==> config.mk <==
export PLATFORM = asap7
export DESIGN_NAME = shared_mem_arbiter
export DESIGN_NICKNAME = d
export VERILOG_FILES = /design/src/rtl/shared_mem_pkg.sv /design/src/rtl/rr_grant2.sv /design/src/rtl/shared_mem_arbiter.sv
export SDC_FILE = /design/constraint.sdc
export NUM_CORES = 1
export LEC_CHECK = 0
export ABC_AREA = 1
export BUFFER_PORTS_ARGS = -buffer_cell BUFx2_ASAP7_75t_R
export CORE_MARGIN = 2.5
export CORE_UTILIZATION = 40
export CORNER = TC
export CTS_CLUSTER_DIAMETER = 50
export CTS_CLUSTER_SIZE = 20
export DETAILED_ROUTE_END_ITERATION = 12
export HOLD_SLACK_MARGIN = 15.0
export PLACE_DENSITY = 0.73
export RECOVER_POWER = 100
export SLEW_MARGIN = 10
export SYNTH_ARGS = -nofsm -noshare
export SYNTH_HDL_FRONTEND = slang
export SYNTH_SLANG_ARGS = --single-unit
==> constraint.sdc <==
# times in ps, capacitances in fF
create_clock -name clock -period 369 [get_ports clock]
set_input_delay 0 -clock clock [delete_from_list [all_inputs] [get_ports clock]]
set_output_delay 0 -clock clock [all_outputs]
set_load 5 [all_outputs]
==> src/rtl/shared_mem_pkg.sv <==
// Purpose: shared constants for the dual-core shared-memory arbiter.
// Latency: n/a (declarations only).
// Backpressure: n/a.
package shared_mem_pkg;

    // Default widths
    localparam int DEF_ADDR_W   = 32;
    localparam int DEF_DATA_W   = 32;
    localparam int DEF_LOCK_MAX = 16;
    localparam int DEF_CNT_W    = 16;

    // Lock age counter is wide enough for the largest legal LOCK_MAX (255)
    localparam int LOCK_CNT_W   = 8;

    // Core identifiers
    localparam logic CORE0 = 1'b0;
    localparam logic CORE1 = 1'b1;

    // Arbiter state encoding
    localparam logic [1:0] ST_OPEN     = 2'd0;
    localparam logic [1:0] ST_LOCKED_0 = 2'd1;
    localparam logic [1:0] ST_LOCKED_1 = 2'd2;

endpackage

==> src/rtl/rr_grant2.sv <==
// Purpose: two-input round-robin grant picker, one-hot output.
// Latency: combinational.
// Backpressure: a lone request always wins; on a tie the core that did not win last time wins.
module rr_grant2 (
    input  logic [1:0] req,
    input  logic       last,
    output logic [1:0] gnt
);

    // last == 1 means core 1 won most recently, so core 0 takes the tie
    assign gnt[0] = req[0] & (~req[1] | last);
    assign gnt[1] = req[1] & (~req[0] | ~last);

endmodule

==> src/rtl/shared_mem_arbiter.sv <==
// Purpose: shares one synchronous single-port memory between two cores, round-robin with optional lock.
// Latency: grant is combinational in the request cycle; read data returns on rvalid one cycle later.
// Backpressure: an un-granted request stalls (requester holds it); a lock is force-released after LOCK_MAX cycles.
module shared_mem_arbiter
    import shared_mem_pkg::*;
#(
    parameter int ADDR_W   = DEF_ADDR_W,
    parameter int DATA_W   = DEF_DATA_W,
    parameter int LOCK_MAX = DEF_LOCK_MAX,
    parameter int CNT_W    = DEF_CNT_W
) (
    input  logic              clock,
    input  logic              reset,
    input  logic              c0_req,
    input  logic [ADDR_W-1:0] c0_addr,
    input  logic              c0_write,
    input  logic [DATA_W-1:0] c0_wdata,
    input  logic              c0_lock,
    output logic              c0_gnt,
    output logic [DATA_W-1:0] c0_rdata,
    output logic              c0_rvalid,
    input  logic              c1_req,
    input  logic [ADDR_W-1:0] c1_addr,
    input  logic              c1_write,
    input  logic [DATA_W-1:0] c1_wdata,
    input  logic              c1_lock,
    output logic              c1_gnt,
    output logic [DATA_W-1:0] c1_rdata,
    output logic              c1_rvalid,
    output logic              mem_en,
    output logic [ADDR_W-1:0] mem_addr,
    output logic              mem_write,
    output logic [DATA_W-1:0] mem_wdata,
    input  logic [DATA_W-1:0] mem_rdata,
    output logic              lock_timeout,
    output logic [CNT_W-1:0]  contention_cnt
);

    logic [1:0]            state_q, state_d;
    logic                  last_q, last_d;
    logic [LOCK_CNT_W-1:0] lock_cnt_q, lock_cnt_d;
    logic                  timeout_q, timeout_d;
    logic                  c0_rvalid_q, c1_rvalid_q;
    logic [DATA_W-1:0]     c0_rdata_q, c1_rdata_q;
    logic [CNT_W-1:0]      cont_q;

    logic [1:0] rr_gnt;
    logic [1:0] gnt_raw;
    logic [1:0] gnt;
    logic       owner;
    logic       own_req;
    logic       own_lock;
    logic       stall;

    rr_grant2 u_rr (
        .req  ({c1_req, c0_req}),
        .last (last_q),
        .gnt  (rr_gnt)
    );

    assign owner    = (state_q == ST_LOCKED_1) ? CORE1 : CORE0;
    assign own_req  = (owner == CORE1) ? c1_req  : c0_req;
    assign own_lock = (owner == CORE1) ? c1_lock : c0_lock;

    // Grant selection and lock FSM next state
    always_comb begin
        gnt_raw    = 2'b00;
        state_d    = state_q;
        last_d     = last_q;
        lock_cnt_d = lock_cnt_q;
        timeout_d  = 1'b0;
        case (state_q)
            ST_OPEN: begin
                gnt_raw = rr_gnt;
                if (rr_gnt[1]) begin
                    last_d = CORE1;
                    if (c1_lock) begin
                        state_d    = ST_LOCKED_1;
                        lock_cnt_d = LOCK_CNT_W'(1);
                    end
                end else if (rr_gnt[0]) begin
                    last_d = CORE0;
                    if (c0_lock) begin
                        state_d    = ST_LOCKED_0;
                        lock_cnt_d = LOCK_CNT_W'(1);
                    end
                end
            end
            ST_LOCKED_0, ST_LOCKED_1: begin
                if (lock_cnt_q == LOCK_CNT_W'(LOCK_MAX)) begin
                    // Forced release: the owner gets nothing this cycle and loses the next tie
                    state_d    = ST_OPEN;
                    last_d     = owner;
                    lock_cnt_d = '0;
                    timeout_d  = 1'b1;
                end else begin
                    lock_cnt_d = lock_cnt_q + LOCK_CNT_W'(1);
                    if (own_req) begin
                        gnt_raw = (owner == CORE1) ? 2'b10 : 2'b01;
                    end
                    // Lock drops on a final unlocked access or when the owner idles with lock low
                    if (!own_lock) begin
                        state_d    = ST_OPEN;
                        lock_cnt_d = '0;
                    end
                end
            end
            default: state_d = ST_OPEN;
        endcase
    end

    // No grant can escape while reset is held low
    assign gnt    = gnt_raw & {2{reset}};
    assign c0_gnt = gnt[0];
    assign c1_gnt = gnt[1];
    assign mem_en = gnt[0] | gnt[1];

    // Memory port mux of the granted core, zero when idle
    always_comb begin
        mem_addr  = '0;
        mem_write = 1'b0;
        mem_wdata = '0;
        if (gnt[0]) begin
            mem_addr  = c0_addr;
            mem_write = c0_write;
            mem_wdata = c0_wdata;
        end else if (gnt[1]) begin
            mem_addr  = c1_addr;
            mem_write = c1_write;
            mem_wdata = c1_wdata;
        end
    end

    assign stall = (c0_req & ~gnt[0]) | (c1_req & ~gnt[1]);

    // Lock FSM, round-robin pointer and timeout pulse
    always_ff @(posedge clock or negedge reset) begin
        if (!reset) begin
            state_q    <= ST_OPEN;
            last_q     <= CORE1;
            lock_cnt_q <= '0;
            timeout_q  <= 1'b0;
        end else begin
            state_q    <= state_d;
            last_q     <= last_d;
            lock_cnt_q <= lock_cnt_d;
            timeout_q  <= timeout_d;
        end
    end

    // Read return routing: per-core tag of who issued last cycle's read, plus held read data
    always_ff @(posedge clock or negedge reset) begin
        if (!reset) begin
            c0_rvalid_q <= 1'b0;
            c1_rvalid_q <= 1'b0;
            c0_rdata_q  <= '0;
            c1_rdata_q  <= '0;
        end else begin
            c0_rvalid_q <= gnt[0] & ~c0_write;
            c1_rvalid_q <= gnt[1] & ~c1_write;
            if (c0_rvalid_q) c0_rdata_q <= mem_rdata;
            if (c1_rvalid_q) c1_rdata_q <= mem_rdata;
        end
    end

    // Saturating count of cycles with at least one stalled request
    always_ff @(posedge clock or negedge reset) begin
        if (!reset) begin
            cont_q <= '0;
        end else if (stall && (cont_q != {CNT_W{1'b1}})) begin
            cont_q <= cont_q + CNT_W'(1);
        end
    end

    // Memory data arrives the cycle after the strobe, so pass it straight through on rvalid
    assign c0_rvalid      = c0_rvalid_q;
    assign c1_rvalid      = c1_rvalid_q;
    assign c0_rdata       = c0_rvalid_q ? mem_rdata : c0_rdata_q;
    assign c1_rdata       = c1_rvalid_q ? mem_rdata : c1_rdata_q;
    assign lock_timeout   = timeout_q;
    assign contention_cnt = cont_q;

endmodule

---- Word level (Yosys, flattened, before mapping) ----
Cells that the tools add are included.
cells by class
  add/subtract/negate cells ............... 2
  equality and inequality tests ........... 9
  muxes and demuxes ....................... 35
  bitwise operators ....................... 18
  reductions and logical operators ........ 7
operator list
  operator               number
  $mux 32                6
  $mux 8                 6
  $mux 2                 9
  $add 16x1->16 const B  1
  $ne 16x16->1 const B   1
  $pmux 8 s2             1
  $ne 3x3->1 const B     4
  $mux 1                 10
  $add 8x1->8 const B    1
  $eq 8x5->1 const B     1
  $pmux 2 s2             2
  $reduce_and 4->1       2
  $not 1->1              7
  $and 1x1->1            6
  $or 1x1->1             4
  $reduce_and 3->1       1
  $and 2x2->2            1
  $eq 2x1->1 const B     1
  $eq 2x2->1 const B     1
  $logic_not 2->1        1
  $ne 2x2->1 const B     1
  $pmux 1 s2             1
  $reduce_bool 2->1      1
  $reduce_or 2->1        1
  $logic_and 1x1->1      1
storage, ports and cells
  register bits ........................... 94
  input port bits ......................... 168
  output and inout bits ................... 151
  logic and storage cells ................. 80

---- Longest topological paths before layout ----
Gate-level depths: netlist of run 1.
  word-level depth ........................ 11
  gate-level depth with buffers ........... 9
  mapped depth without buffers ............ 9

---- By module ----
Synthesis of run 1 repeated with hierarchy kept, for this count alone.
second synthesis, totals
  cell total of the unflattened synthesis .. 575
  area total of the unflattened synthesis .. 80.190 µm²
by module, submodules not included
  module              times used  cells an instance  area an instance (µm²)  seq. area each (µm²)
  shared_mem_arbiter  1           570                79.782                  35.634
  rr_grant2           1           5                  0.408                   0.000

---- Least setup slack after synthesis of run 1 ----
Ideal clock, no wire load.
  path kind ............................... flip-flop to flip-flop
  start ................................... reg lock_cnt_q[4]
  end ..................................... reg cont_q[13], in the netlist contention_cnt[13]
  setup time .............................. 24.8 ps
  arrival time ............................ 263.4 ps
  data required time ...................... 344.2 ps
  path slack .............................. 80.7 ps
  cell stages (with the launch flop) ...... 10
  buffers on the path ..................... 0
  clock period less this slack ............ 288.3 ps
  cell sequence ........................... DFFASRHQNx1 INVx2 NAND2x1 NOR2x1 AOI21x1 OAI21x1 NAND2x2 NAND2x2 NAND2x1 AOI21x1
between the ends
  word-level cells in the longest chain between the ends .. 8
  elaborated cells between the ends (all ways) .. 10
  classes of those cells .................. eq/ne (1); mux (2); bitwise (6); reduce/logical (1)
ends and longest elaborated chain
  item                      RTL line                   RTL
  start: declaration        shared_mem_arbiter.sv:41   logic [LOCK_CNT_W-1:0] lock_cnt_q, lock_cnt_d;
  start signal: assignment  shared_mem_arbiter.sv:146  lock_cnt_q <= lock_cnt_d;
  $eq 8x5->1 *              shared_mem_arbiter.sv:90   if (lock_cnt_q == LOCK_CNT_W'(LOCK_MAX)) begin
  $mux 2 *                  shared_mem_arbiter.sv:90
  $pmux 2 s2 *              shared_mem_arbiter.sv:72   case (state_q)
  $and 2x2->2 *             shared_mem_arbiter.sv:113  assign gnt = gnt_raw & {2{reset}};
  $not 1->1                 shared_mem_arbiter.sv:134  assign stall = (c0_req & ~gnt[0]) | (c1_req & ~gnt[1]);
  $and 1x1->1               shared_mem_arbiter.sv:134
  $or 1x1->1 *              shared_mem_arbiter.sv:134
  $logic_and 1x1->1 *       shared_mem_arbiter.sv:170  end else if (stall && (cont_q != {CNT_W{1'b1}})) begin
  end signal: assignment    shared_mem_arbiter.sv:171  cont_q <= cont_q + CNT_W'(1);
  end: declaration          shared_mem_arbiter.sv:45   logic [CNT_W-1:0] cont_q;
Mark *: on every way between the ends. The rest lies on a longest branch, timed or not.
A chain may end at the register's enable or synchronous reset.

---- Worst setup path after layout of run 1 ----
  start ................................... reg lock_cnt_q[1]
  end ..................................... out mem_addr[28]
between the ends
  word-level cells in the longest chain between the ends .. 6
ends and longest elaborated chain
  item              RTL line                   RTL
  $eq 8x5->1 *      shared_mem_arbiter.sv:90
  $mux 2 *          shared_mem_arbiter.sv:90
  $pmux 2 s2 *      shared_mem_arbiter.sv:72
  $and 2x2->2 *     shared_mem_arbiter.sv:113
  $mux 32           shared_mem_arbiter.sv:127  end else if (gnt[1]) begin
  $mux 32 *         shared_mem_arbiter.sv:123  if (gnt[0]) begin
  end: declaration  shared_mem_arbiter.sv:31   output logic [ADDR_W-1:0] mem_addr,
Marks and branches as above.

==> results of run 1 <==
[layout make-up]
class / count / area (sq um) / share of cell area (%)
Timing Repair Buffer: 524 / 38.65 / 31.79
Multi-Input combinational cell: 342 / 36.14 / 29.73
Sequential cell: 94 / 35.63 / 29.31
Tie cell: 94 / 4.112 / 3.382
Tap cell: 100 / 2.916 / 2.398
Inverter: 43 / 1.997 / 1.643
Clock inverter: 7 / 1.210 / 0.9953
Clock buffer: 9 / 0.9185 / 0.7555
[cells by family after synthesis]
logic type	Yosys count	share of synthesized area, %
buffers and inverters	71	5.358
other	1	0.05741
AND/OR/NAND/NOR	154	19.59
AO/OA/AOI/OAI	176	25.68
flip-flops	94	46.77
XOR/XNOR	12	2.545
[path summary, 6_finish.rpt]
kind | slack, ps | endpoint | from | cells after the start
setup reg to reg | 31 | contention_cnt[1]$_DFFE_PN0P_ | lock_cnt_q[1]$_DFFE_PN0P_ | 9
hold / removal | 20 | c0_rvalid$_DFF_PN0_ | c0_write | 7
setup / recovery | 15 | mem_addr[28] | lock_cnt_q[1]$_DFFE_PN0P_ | 8
hold reg to reg | 62 | contention_cnt[13]$_DFFE_PN0P_ | contention_cnt[13]$_DFFE_PN0P_ | 1
max in group asynchronous | 155 | c1_rdata_q[1]$_DFF_PN0_ | reset | 8
min in group asynchronous | 24 | last_q$_DFFE_PN1P_ | reset | 7
[critical path, stage by stage, from the launching register on]
cell and delay [ps]:
DFFASRHQNx1 76, NAND2x1 27, NOR2x1 23, AOI21x1 17, OAI21x1 16, INVx2 11
BUFx6f 30, AO22x1 35, BUFx2 30
[cell usage after synthesis, drive strengths merged, types with 2 or more instances]
master / n
INV: 43
OR3: 3
DFFASRHQN: 94
AO21: 73
XOR2: 11
NOR3: 3
AND3: 2
AOI21: 17
BUF: 28
NAND3: 4
AO22: 65
OA21: 4
AND2: 9
OAI22: 5
NOR2: 102
NAND2: 31
OAI21: 9
[layer usage]
layer / vias to the layer above / share of wire [%] / GRT usage (%)
M1: 2821 / - / -
M2: 3964 / 29 / 17.20
M3: 652 / 41 / 16.97
M4: 117 / 24 / 10.88
M5: 0 / 5.7 / 3.418
M6: 0 / 0 / 0
M7: - / 0 / 0
[power breakdown]
part / internal (W) / switching (W) / total (W)
clock: 0.0000578 / 0.000120 / 0.000178
combinational: 0.000468 / 0.000725 / 0.00119
sequential: 0.000451 / 0.0000655 / 0.000517
[stage by stage]
stage	setup WS, ps	hold WS (ps)	util, %	cell area (sq um)	instances
global route	5.262	16.27	65.66	121.6	1213
detailed placement	61.06	1.360	56.78	105.1	996
global placement	65.36	1.239	56.78	105.1	996
CTS	1.116	16.44	65.59	121.5	1206
floorplan	80.75	-26.67	-	80.26	601
finish	15.33	19.51	65.66	121.6	1213
[sequential cells by signal, indices dropped and copies added, names as in the netlist]
register,count
c0_rdata_q,32
state_q,2
lock_cnt_q,8
contention_cnt,16
c1_rdata_q,32
last_q,1
lock_timeout,1
c1_rvalid,1
c0_rvalid,1
[repair_timing]
action | CTS | global route
pin swaps | 0 | 2
endpoints found under the hold margin | 184 | 0
gates cloned | 0 | 0
endpoints found under the setup margin | 65 | 65
setup buffers | 3 | 7
hold buffers | 191 | 0
==> impl_metrics.yaml, run 1 <==
timing:
  worstMarginPinSlew_ps: 368.5
  setup_viol: 0
  clock.fmax_mhz: 2828
  relSlewSlack_pct: -15.16
  rsz0062_at_grt: "false"
  hold_viol_final: 0
  report.final.slew_viol_count: 87
  finalSetupTns_ps: 0
  min_period_ps: 353.7
  fin_skew_ps: 5.315
  fin_crit_sh_pct: 95.85
cts:
  cts-root-buf: "BUFx4"
  cts_tree: "built"
  clkLatencyLatePin_ps: 69
  numClockSinks: 94
  cts_buffers: 9
  path_clk_slew_ps: 31
  clockBufferDepth: 2
  cts_resized: 0
  h-tree-depth: 3
drt:
  wl_m4_um: 693
  drc: 0
  vias: 7554
  firstDrtPassIters: 4
  avgRoutedWirePerCell_um: 2.398
  wirelength_mm: 2.909
  detail-route-antenna-nets: 0
  wl_m3_mm: 1.193
  wl_m2_um: 854
  dr.first_iter.drc_count: 185
  vias_per_cell: 6.228
logic_synthesis:
  synth_area_sq_um: 76.20
  syn_inst: 508
  yosysTopAreaCell: "DFFASRHQNx1"
  synth.top_cell.area_share_pct: 46.77
  yosys_warnings: 1
  syn_avg_cell_area_sq_um: 0.1500
  synth-seq-cells: 94
  synthTopCellsByArea: "DFFASRHQNx1, AO22x1, NOR2x1"
  async_flop_share_pct: 100.0
  ys_seq_area_share_pct: 46.77
  synth.lib_cells_used.distinct: 30
  synth_ff_type: "DFFASRHQNx1"
layout:
  area_growth_pct: 59.57
  final_common_cell: "BUFx2"
  diodes: 0
  fin_nets: 1276
  drive_gt1_share_pct: 52.47
  num-fill-cells: 877
  layout_common_cells: "BUFx2, NOR2x1, DFFASRHQNx1, TIEHIx1, AO21x1"
setup_path:
  crit_path_start_kind: "flip-flop"
  cp.arrival_ps: 354
  cp_max_fo: 66
  end_kind: "output port"
  path_class: "flip-flop to output port"
  cp.required_ps: 369
place:
  hpwlAfterDp_mm: 2.169
  gp_congestion: 0.5987
  port_buffers: 318
die:
  dieWidth_um: 18.80
  start_util_pct: 41.15
  die_area_sq_um: 353.5
  dieHeight_um: 18.80
  rows: 50
  coreArea_sq_um: 185.2
  num_io_pins: 319
power_and_ir_drop:
  peakVddDrop_mv: 4.270
  cellLeakagePower_nw: 88.74
  finalPower_w: 0.001888
  powerDensity_mw_per_mm2: 15530
min_path:
  hp-class: "input port to flip-flop"
grt:
  grt_max_degree: 87
  track_usage_pct: 9.690
  grt_pass1_vias: 7096
  grt_first_pass_wirelength_mm: 4.203
  grt.overflow.total: 0
outcome:
  outcome: "complete, but fails checks"
  violations: "max-slew violations"
flow_run:
  maxCapViolations: 0
(Power assumes the default switching activity.)
==> run 2, diff against run 1 <==
Settings changed: CORE_ASPECT_RATIO set to 1.2.
==> run 2 against run 1 <==
Net effect:
- non-clock buffer count is 2 lower
- the run now ends clean
- fmax is 2.1% lower
- wire length up 3.5%
- power rose by 0.34%
- count of clock-buffer cells in the layout unchanged
- sequential share of layout area is 0.15 points lower
- worst hold slack better by 0.12 ps
- highest routed layer unchanged
- critical path depth rose by 1
==> impl_metrics.yaml, run 2 (synthesis results as in run 1) <==
timing:
  rsz0062_at_grt: "false"
  fin_crit_sh_pct: 97.86
  worstMarginPinSlew_ps: 303.2
  relSlewSlack_pct: 5.238
  min_period_ps: 361.1
  setup_viol: 0
  report.final.slew_viol_count: 0
  clock.fmax_mhz: 2769
  fin_skew_ps: 6.253
  finalSetupTns_ps: 0
  setup_slack_ps: 7.887
  hold_viol_final: 0
drt:
  wl_m4_um: 751
  vias: 7587
  wirelength_mm: 3.012
  dr.first_iter.drc_count: 188
  drc: 0
  firstDrtPassIters: 4
  wl_m2_um: 800
  avgRoutedWirePerCell_um: 2.467
  wl_m3_mm: 1.326
  vias_per_cell: 6.214
  detail-route-antenna-nets: 0
setup_path:
  crit_chain: "INVx2 > NAND2x1 > NOR2x1 > AOI21x1 > OAI21x1 > INVx3 > BUFx10 > AO22x1 > BUFx2"
  ff2ff_setup_slack_ps: 21
  critical_path.slowest_cell: "DFFASRHQNx1"
  end_kind: "output port"
  cp.arrival_ps: 361
  cp.required_ps: 369
  cp_max_fo: 52
  slowest_delay_ps: 79
  path_class: "flip-flop to output port"
  crit_path_start_kind: "flip-flop"
place:
  preCtsSetupSlack_ps: 49.12
  hpwlAfterDp_mm: 2.373
  port_buffers: 318
  gp_congestion: 0.6203
cts:
  cts_tree: "built"
  clockBufferDepth: 2
  h-tree-depth: 3
  numClockSinks: 94
  clkLatencyLatePin_ps: 68
  cts_buffers: 9
  path_clk_slew_ps: 32
  cts-root-buf: "BUFx4"
die:
  coreArea_sq_um: 186.0
  rows: 55
  dieHeight_um: 20.12
  die_area_sq_um: 354.1
  num_io_pins: 319
  start_util_pct: 40.96
  dieWidth_um: 17.60
power_and_ir_drop:
  pwr-share-seq_pct: 27.4
  p_switching_w: 0.0009142
  p_int_w: 0.0009799
  finalPower_w: 0.001894
  power_frac_comb_pct: 63.3
  swShare_pct: 48.26
  clkPwrFrac_pct: 9.3
  cellLeakagePower_nw: 89.06
  peakVddDrop_mv: 4.248
  powerDensity_mw_per_mm2: 15500
layout:
  area_growth_pct: 60.39
  diodes: 0
  postLayoutCoreUtil_pct: 65.69
  layout_common_cells: "BUFx2, NOR2x1, DFFASRHQNx1, TIEHIx1, AO21x1"
  drive_gt1_share_pct: 52.66
  fin_nets: 1274
  final_common_cell: "BUFx2"
grt:
  grt_max_degree: 66
  grt.overflow.total: 0
  grt_first_pass_wirelength_mm: 4.333
  track_usage_pct: 10.01
  grt_pass1_vias: 7180
flow_run:
  maxCapViolations: 0
min_path:
  hp-class: "input port to flip-flop"
outcome:
  outcome: "finished, final reports clean"
run 2: critical path, delay by kind of cell (launching register included):
family                 cells  cell delay [ps]
buffers and inverters      4               90
and+or+nand+nor            2               32
DFF                        1               79
AOI/OAI and AO/OA          3               73
run 2: per-stage QoR:
stage,area [sq um],hold WS [ps],instances
2_1_floorplan,80.26,-26.67,601
3_3_place_gp,105.5,16.80,1008
3_5_place_dp,105.5,17.09,1008
4_1_cts,121.9,15.48,1215
5_1_grt,122.2,16.04,1221
6_report,122.2,19.62,1221
run 2: power by group through the flow:
stage	sequential (W)	combinational [W]	clock, W
6_report	0.000518	0.00120	0.000177
4_1_cts	0.000518	0.00119	0.000180
5_1_grt	0.000524	0.00124	0.000189
2_1_floorplan	0.000521	0.000797	0
3_3_place_gp	0.000525	0.00110	0
3_5_place_dp	0.000527	0.00110	0
run 2: final cells by class:
type / instances / area (sq um)
Sequential cell: 94 / 35.63
Tap cell: 110 / 3.208
Tie cell: 94 / 4.112
Multi-Input combinational cell: 342 / 36.22
Timing Repair Buffer: 522 / 38.64
Fill cell: 954 / 63.83
Inverter: 43 / 2.041
Clock inverter: 7 / 1.443
Clock buffer: 9 / 0.9185
run 2: worst paths after layout:
| check | depth (start not counted) | start | to |
|---|---|---|---|
| worst max-delay path | 9 | lock_cnt_q[4]$_DFFE_PN0P_ | mem_addr[14] |
| worst min-delay path | 6 | mem_rdata[29] | c1_rdata_q[29]$_DFF_PN0_ |
| worst max register to register | 12 | lock_cnt_q[4]$_DFFE_PN0P_ | contention_cnt[14]$_DFFE_PN0P_ |
| worst min register to register | 1 | contention_cnt[13]$_DFFE_PN0P_ | contention_cnt[13]$_DFFE_PN0P_ |
| max in group asynchronous | 5 | reset | c0_rdata_q[26]$_DFF_PN0_ |
| min in group asynchronous | 6 | reset | state_q[0]$_DFFE_PN0P_ |
run 2: layer usage:
metal  track usage [%]  part of all wire (%)  vias to the layer above
M4               12.09                    25                      123
M2               16.13                    27                     3966
M7                   0                     0                        -
M5               2.860                   4.4                        0
M1                   -                     -                     2816
M6                   0                     0                        0
M3               18.77                    44                      682
run 2: timing repair:
| item | 4_1_cts | 5_1_grt |
|---|---|---|
| gates resized for setup | 2 | 5 |
| hold buffers | 189 | 1 |
| setup buffers | 2 | 5 |
| gates cloned | 0 | 0 |
| endpoints found under the hold margin | 182 | 5 |
| pin swaps | 2 | 1 |
| setup endpoints to repair | 51 | 51 |
==> run 3, diff against run 2 <==
Settings changed: CELL_PAD_IN_SITES_DETAIL_PLACEMENT set to 1, CELL_PAD_IN_SITES_GLOBAL_PLACEMENT set to 2, CORE_UTILIZATION 40 to 28, PLACE_DENSITY 0.73 to 0.82, REMOVE_ABC_BUFFERS set to 1.
==> run 3 against run 2 <==
Net effect:
- the flow now finishes with violations (max-slew violations)
- fmax is 3.2% higher
- first-iteration DRC count is 6.4% higher
- wire length increased by 7.7%
- worst setup slack gained 11 ps
- critical path depth shrank 1
- via count shrank 0.12%
- combinational power is essentially flat
- die area rose by 31%
- sequential power about the same
- non-clock buffer count shrank 5
- critical path type unchanged
- cell count grew 1.4%
- global-route usage fell by 1.8 points
==> impl_metrics.yaml, run 3 (synthesis results as in run 1) <==
cts:
  clockBufferDepth: 2
  numClockSinks: 94
  path_clk_slew_ps: 28
  clkLatencyLatePin_ps: 67
  cts_buffers: 9
  cts_tree: "built"
  h-tree-depth: 3
  cts-root-buf: "BUFx4"
power_and_ir_drop:
  power_frac_comb_pct: 63.3
  cellLeakagePower_nw: 88.60
  p_switching_w: 0.0009048
  clkPwrFrac_pct: 9.4
  pwr-share-seq_pct: 27.3
  p_int_w: 0.0009944
  peakVddDrop_mv: 4.613
  powerDensity_mw_per_mm2: 15590
  swShare_pct: 47.64
setup_path:
  crit_start: "state_q[0]$_DFFE_PN0P_"
  crit_top_cell: "INVx2"
  path_class: "flip-flop to output port"
  slowest_delay_ps: 80
  cp.required_ps: 369
  reg2reg_from: "lock_cnt_q[5]$_DFFE_PN0P_"
  crit_chain: "AND2x2 > INVx2 > NOR2x2 > OAI21x1 > INVx2 > BUFx12f > AO22x2 > BUFx2"
  crit_path_start_kind: "flip-flop"
  cp_max_fo: 66
  end_kind: "output port"
  cp.arrival_ps: 350
  critical_path.slowest_cell: "DFFASRHQNx1"
timing:
  report.final.slew_viol_count: 92
  relSlewSlack_pct: -38.62
  fin_crit_sh_pct: 94.87
  min_period_ps: 350.1
  clock.fmax_mhz: 2857
  worstMarginPinSlew_ps: 443.6
  hold_viol_final: 0
  setup_viol: 0
  setup_slack_ps: 18.94
  rsz0062_at_grt: "false"
  fin_skew_ps: 4.967
die:
  die_area_sq_um: 462.7
  coreArea_sq_um: 267.5
  start_util_pct: 28.48
  rows: 66
  dieHeight_um: 23.07
  dieWidth_um: 20.06
  num_io_pins: 319
place:
  dpl.cell_count: 1028
  gp_congestion: 0.6247
  hpwlAfterDp_mm: 2.472
  port_buffers: 318
  preCtsSetupSlack_ps: 55.76
drt:
  vias: 7578
  vias_per_cell: 6.121
  drc: 0
  firstDrtPassIters: 4
  detail-route-antenna-nets: 0
  dr.first_iter.drc_count: 200
  avgRoutedWirePerCell_um: 2.620
  wirelength_mm: 3.244
layout:
  stdcell_count: 1238
  final_common_cell: "BUFx2"
  layout_common_cells: "BUFx2, NOR2x1, DFFASRHQNx1, TIEHIx1, AO21x1"
  postLayoutCoreUtil_pct: 45.54
  area_growth_pct: 59.87
  drive_gt1_share_pct: 53.25
  diodes: 0
  num-fill-cells: 1865
  fin_nets: 1269
outcome:
  violations: "max-slew violations"
  outcome: "complete, but fails checks"
min_path:
  hp-class: "input port to flip-flop"
  worstHoldStart: "mem_rdata[15]"
grt:
  grt_first_pass_wirelength_mm: 4.666
  grt_max_degree: 92
  grt.overflow.total: 0
  track_usage_pct: 8.225
  grt_pass1_vias: 7367
flow_run:
  maxCapViolations: 0
-- run 3: cell count changes in the layout (fill, tap and decap cells not counted), moves of 2 or more --
cell and change:
AO22x1 -10, CKINVDCx6p67 -3, BUFx10 +2, AO22x2 +10, BUFx3 -2, INVx2 +2
-- run 3: power groups by stage --
stage	registers [W]	logic, W	clock network, W
2_1_floorplan	0.000521	0.000784	0
3_3_place_gp	0.000524	0.00111	0
3_5_place_dp	0.000528	0.00111	0
4_1_cts	0.000518	0.00120	0.000185
5_1_grt	0.000526	0.00125	0.000193
6_report	0.000519	0.00120	0.000178
-- run 3: metal layers --
layer	wire length [um]	vias up	track usage (%)
M1	-	2806	-
M2	1074	4086	15.18
M3	1357	605	14.56
M4	730	77	9.337
M5	81	4	1.762
M6	0	0	0
M7	0	-	0
-- run 3: area by class of cell --
class | count | area (sq um) | area share (%)
Clock buffer | 12 | 1.400 | 1.149
Clock inverter | 4 | 0.3353 | 0.2753
Inverter | 43 | 2.012 | 1.652
Multi-Input combinational cell | 342 | 36.30 | 29.80
Sequential cell | 94 | 35.63 | 29.25
Tap cell | 132 | 3.849 | 3.160
Tie cell | 94 | 4.112 | 3.375
Timing Repair Buffer | 517 | 38.17 | 31.33
-- run 3: per-stage QoR --
stage                     hold WS [ps]  setup TNS (ps)  total power [W]  instance area (sq um)
after floorplan                 -26.67           -1337         0.001305                  78.21
after global placement          -2.362               0         0.001633                  106.1
after detailed placement        -2.359               0         0.001641                  106.1
after CTS                        15.56               0         0.001905                  121.8
after global routing             16.61               0         0.001973                  121.8
final                            20.48               0         0.001899                  121.8
-- run 3: path summary, 6_finish.rpt --
check                                            endpoint  slack, ps  cells after the start
max                                          mem_addr[18]         19                      8
min                              c1_rdata_q[15]$_DFF_PN0_         20                      6
max reg2reg                 contention_cnt[1]$_DFFE_PN0P_         27                      9
min reg2reg                contention_cnt[13]$_DFFE_PN0P_         65                      1
max in group asynchronous         c0_rdata_q[5]$_DFF_PN0_        148                      7
min in group asynchronous          state_q[1]$_DFFE_PN0P_         32                      7
-- run 3: timing repair --
action | in CTS | in global routing
setup endpoints to repair | 65 | 31
hold endpoints to repair | 181 | 1
resized for setup | 0 | 14
setup buffers | 2 | 1
hold buffers | 190 | 1
pin swaps | 2 | 4
-- run 3: worst max-delay path: cells and delay by family, from the launching register on --
family | cells | cell delay, ps
compound gates | 2 | 57
buf+inv | 4 | 81
flops | 1 | 80
simple gates | 2 | 53
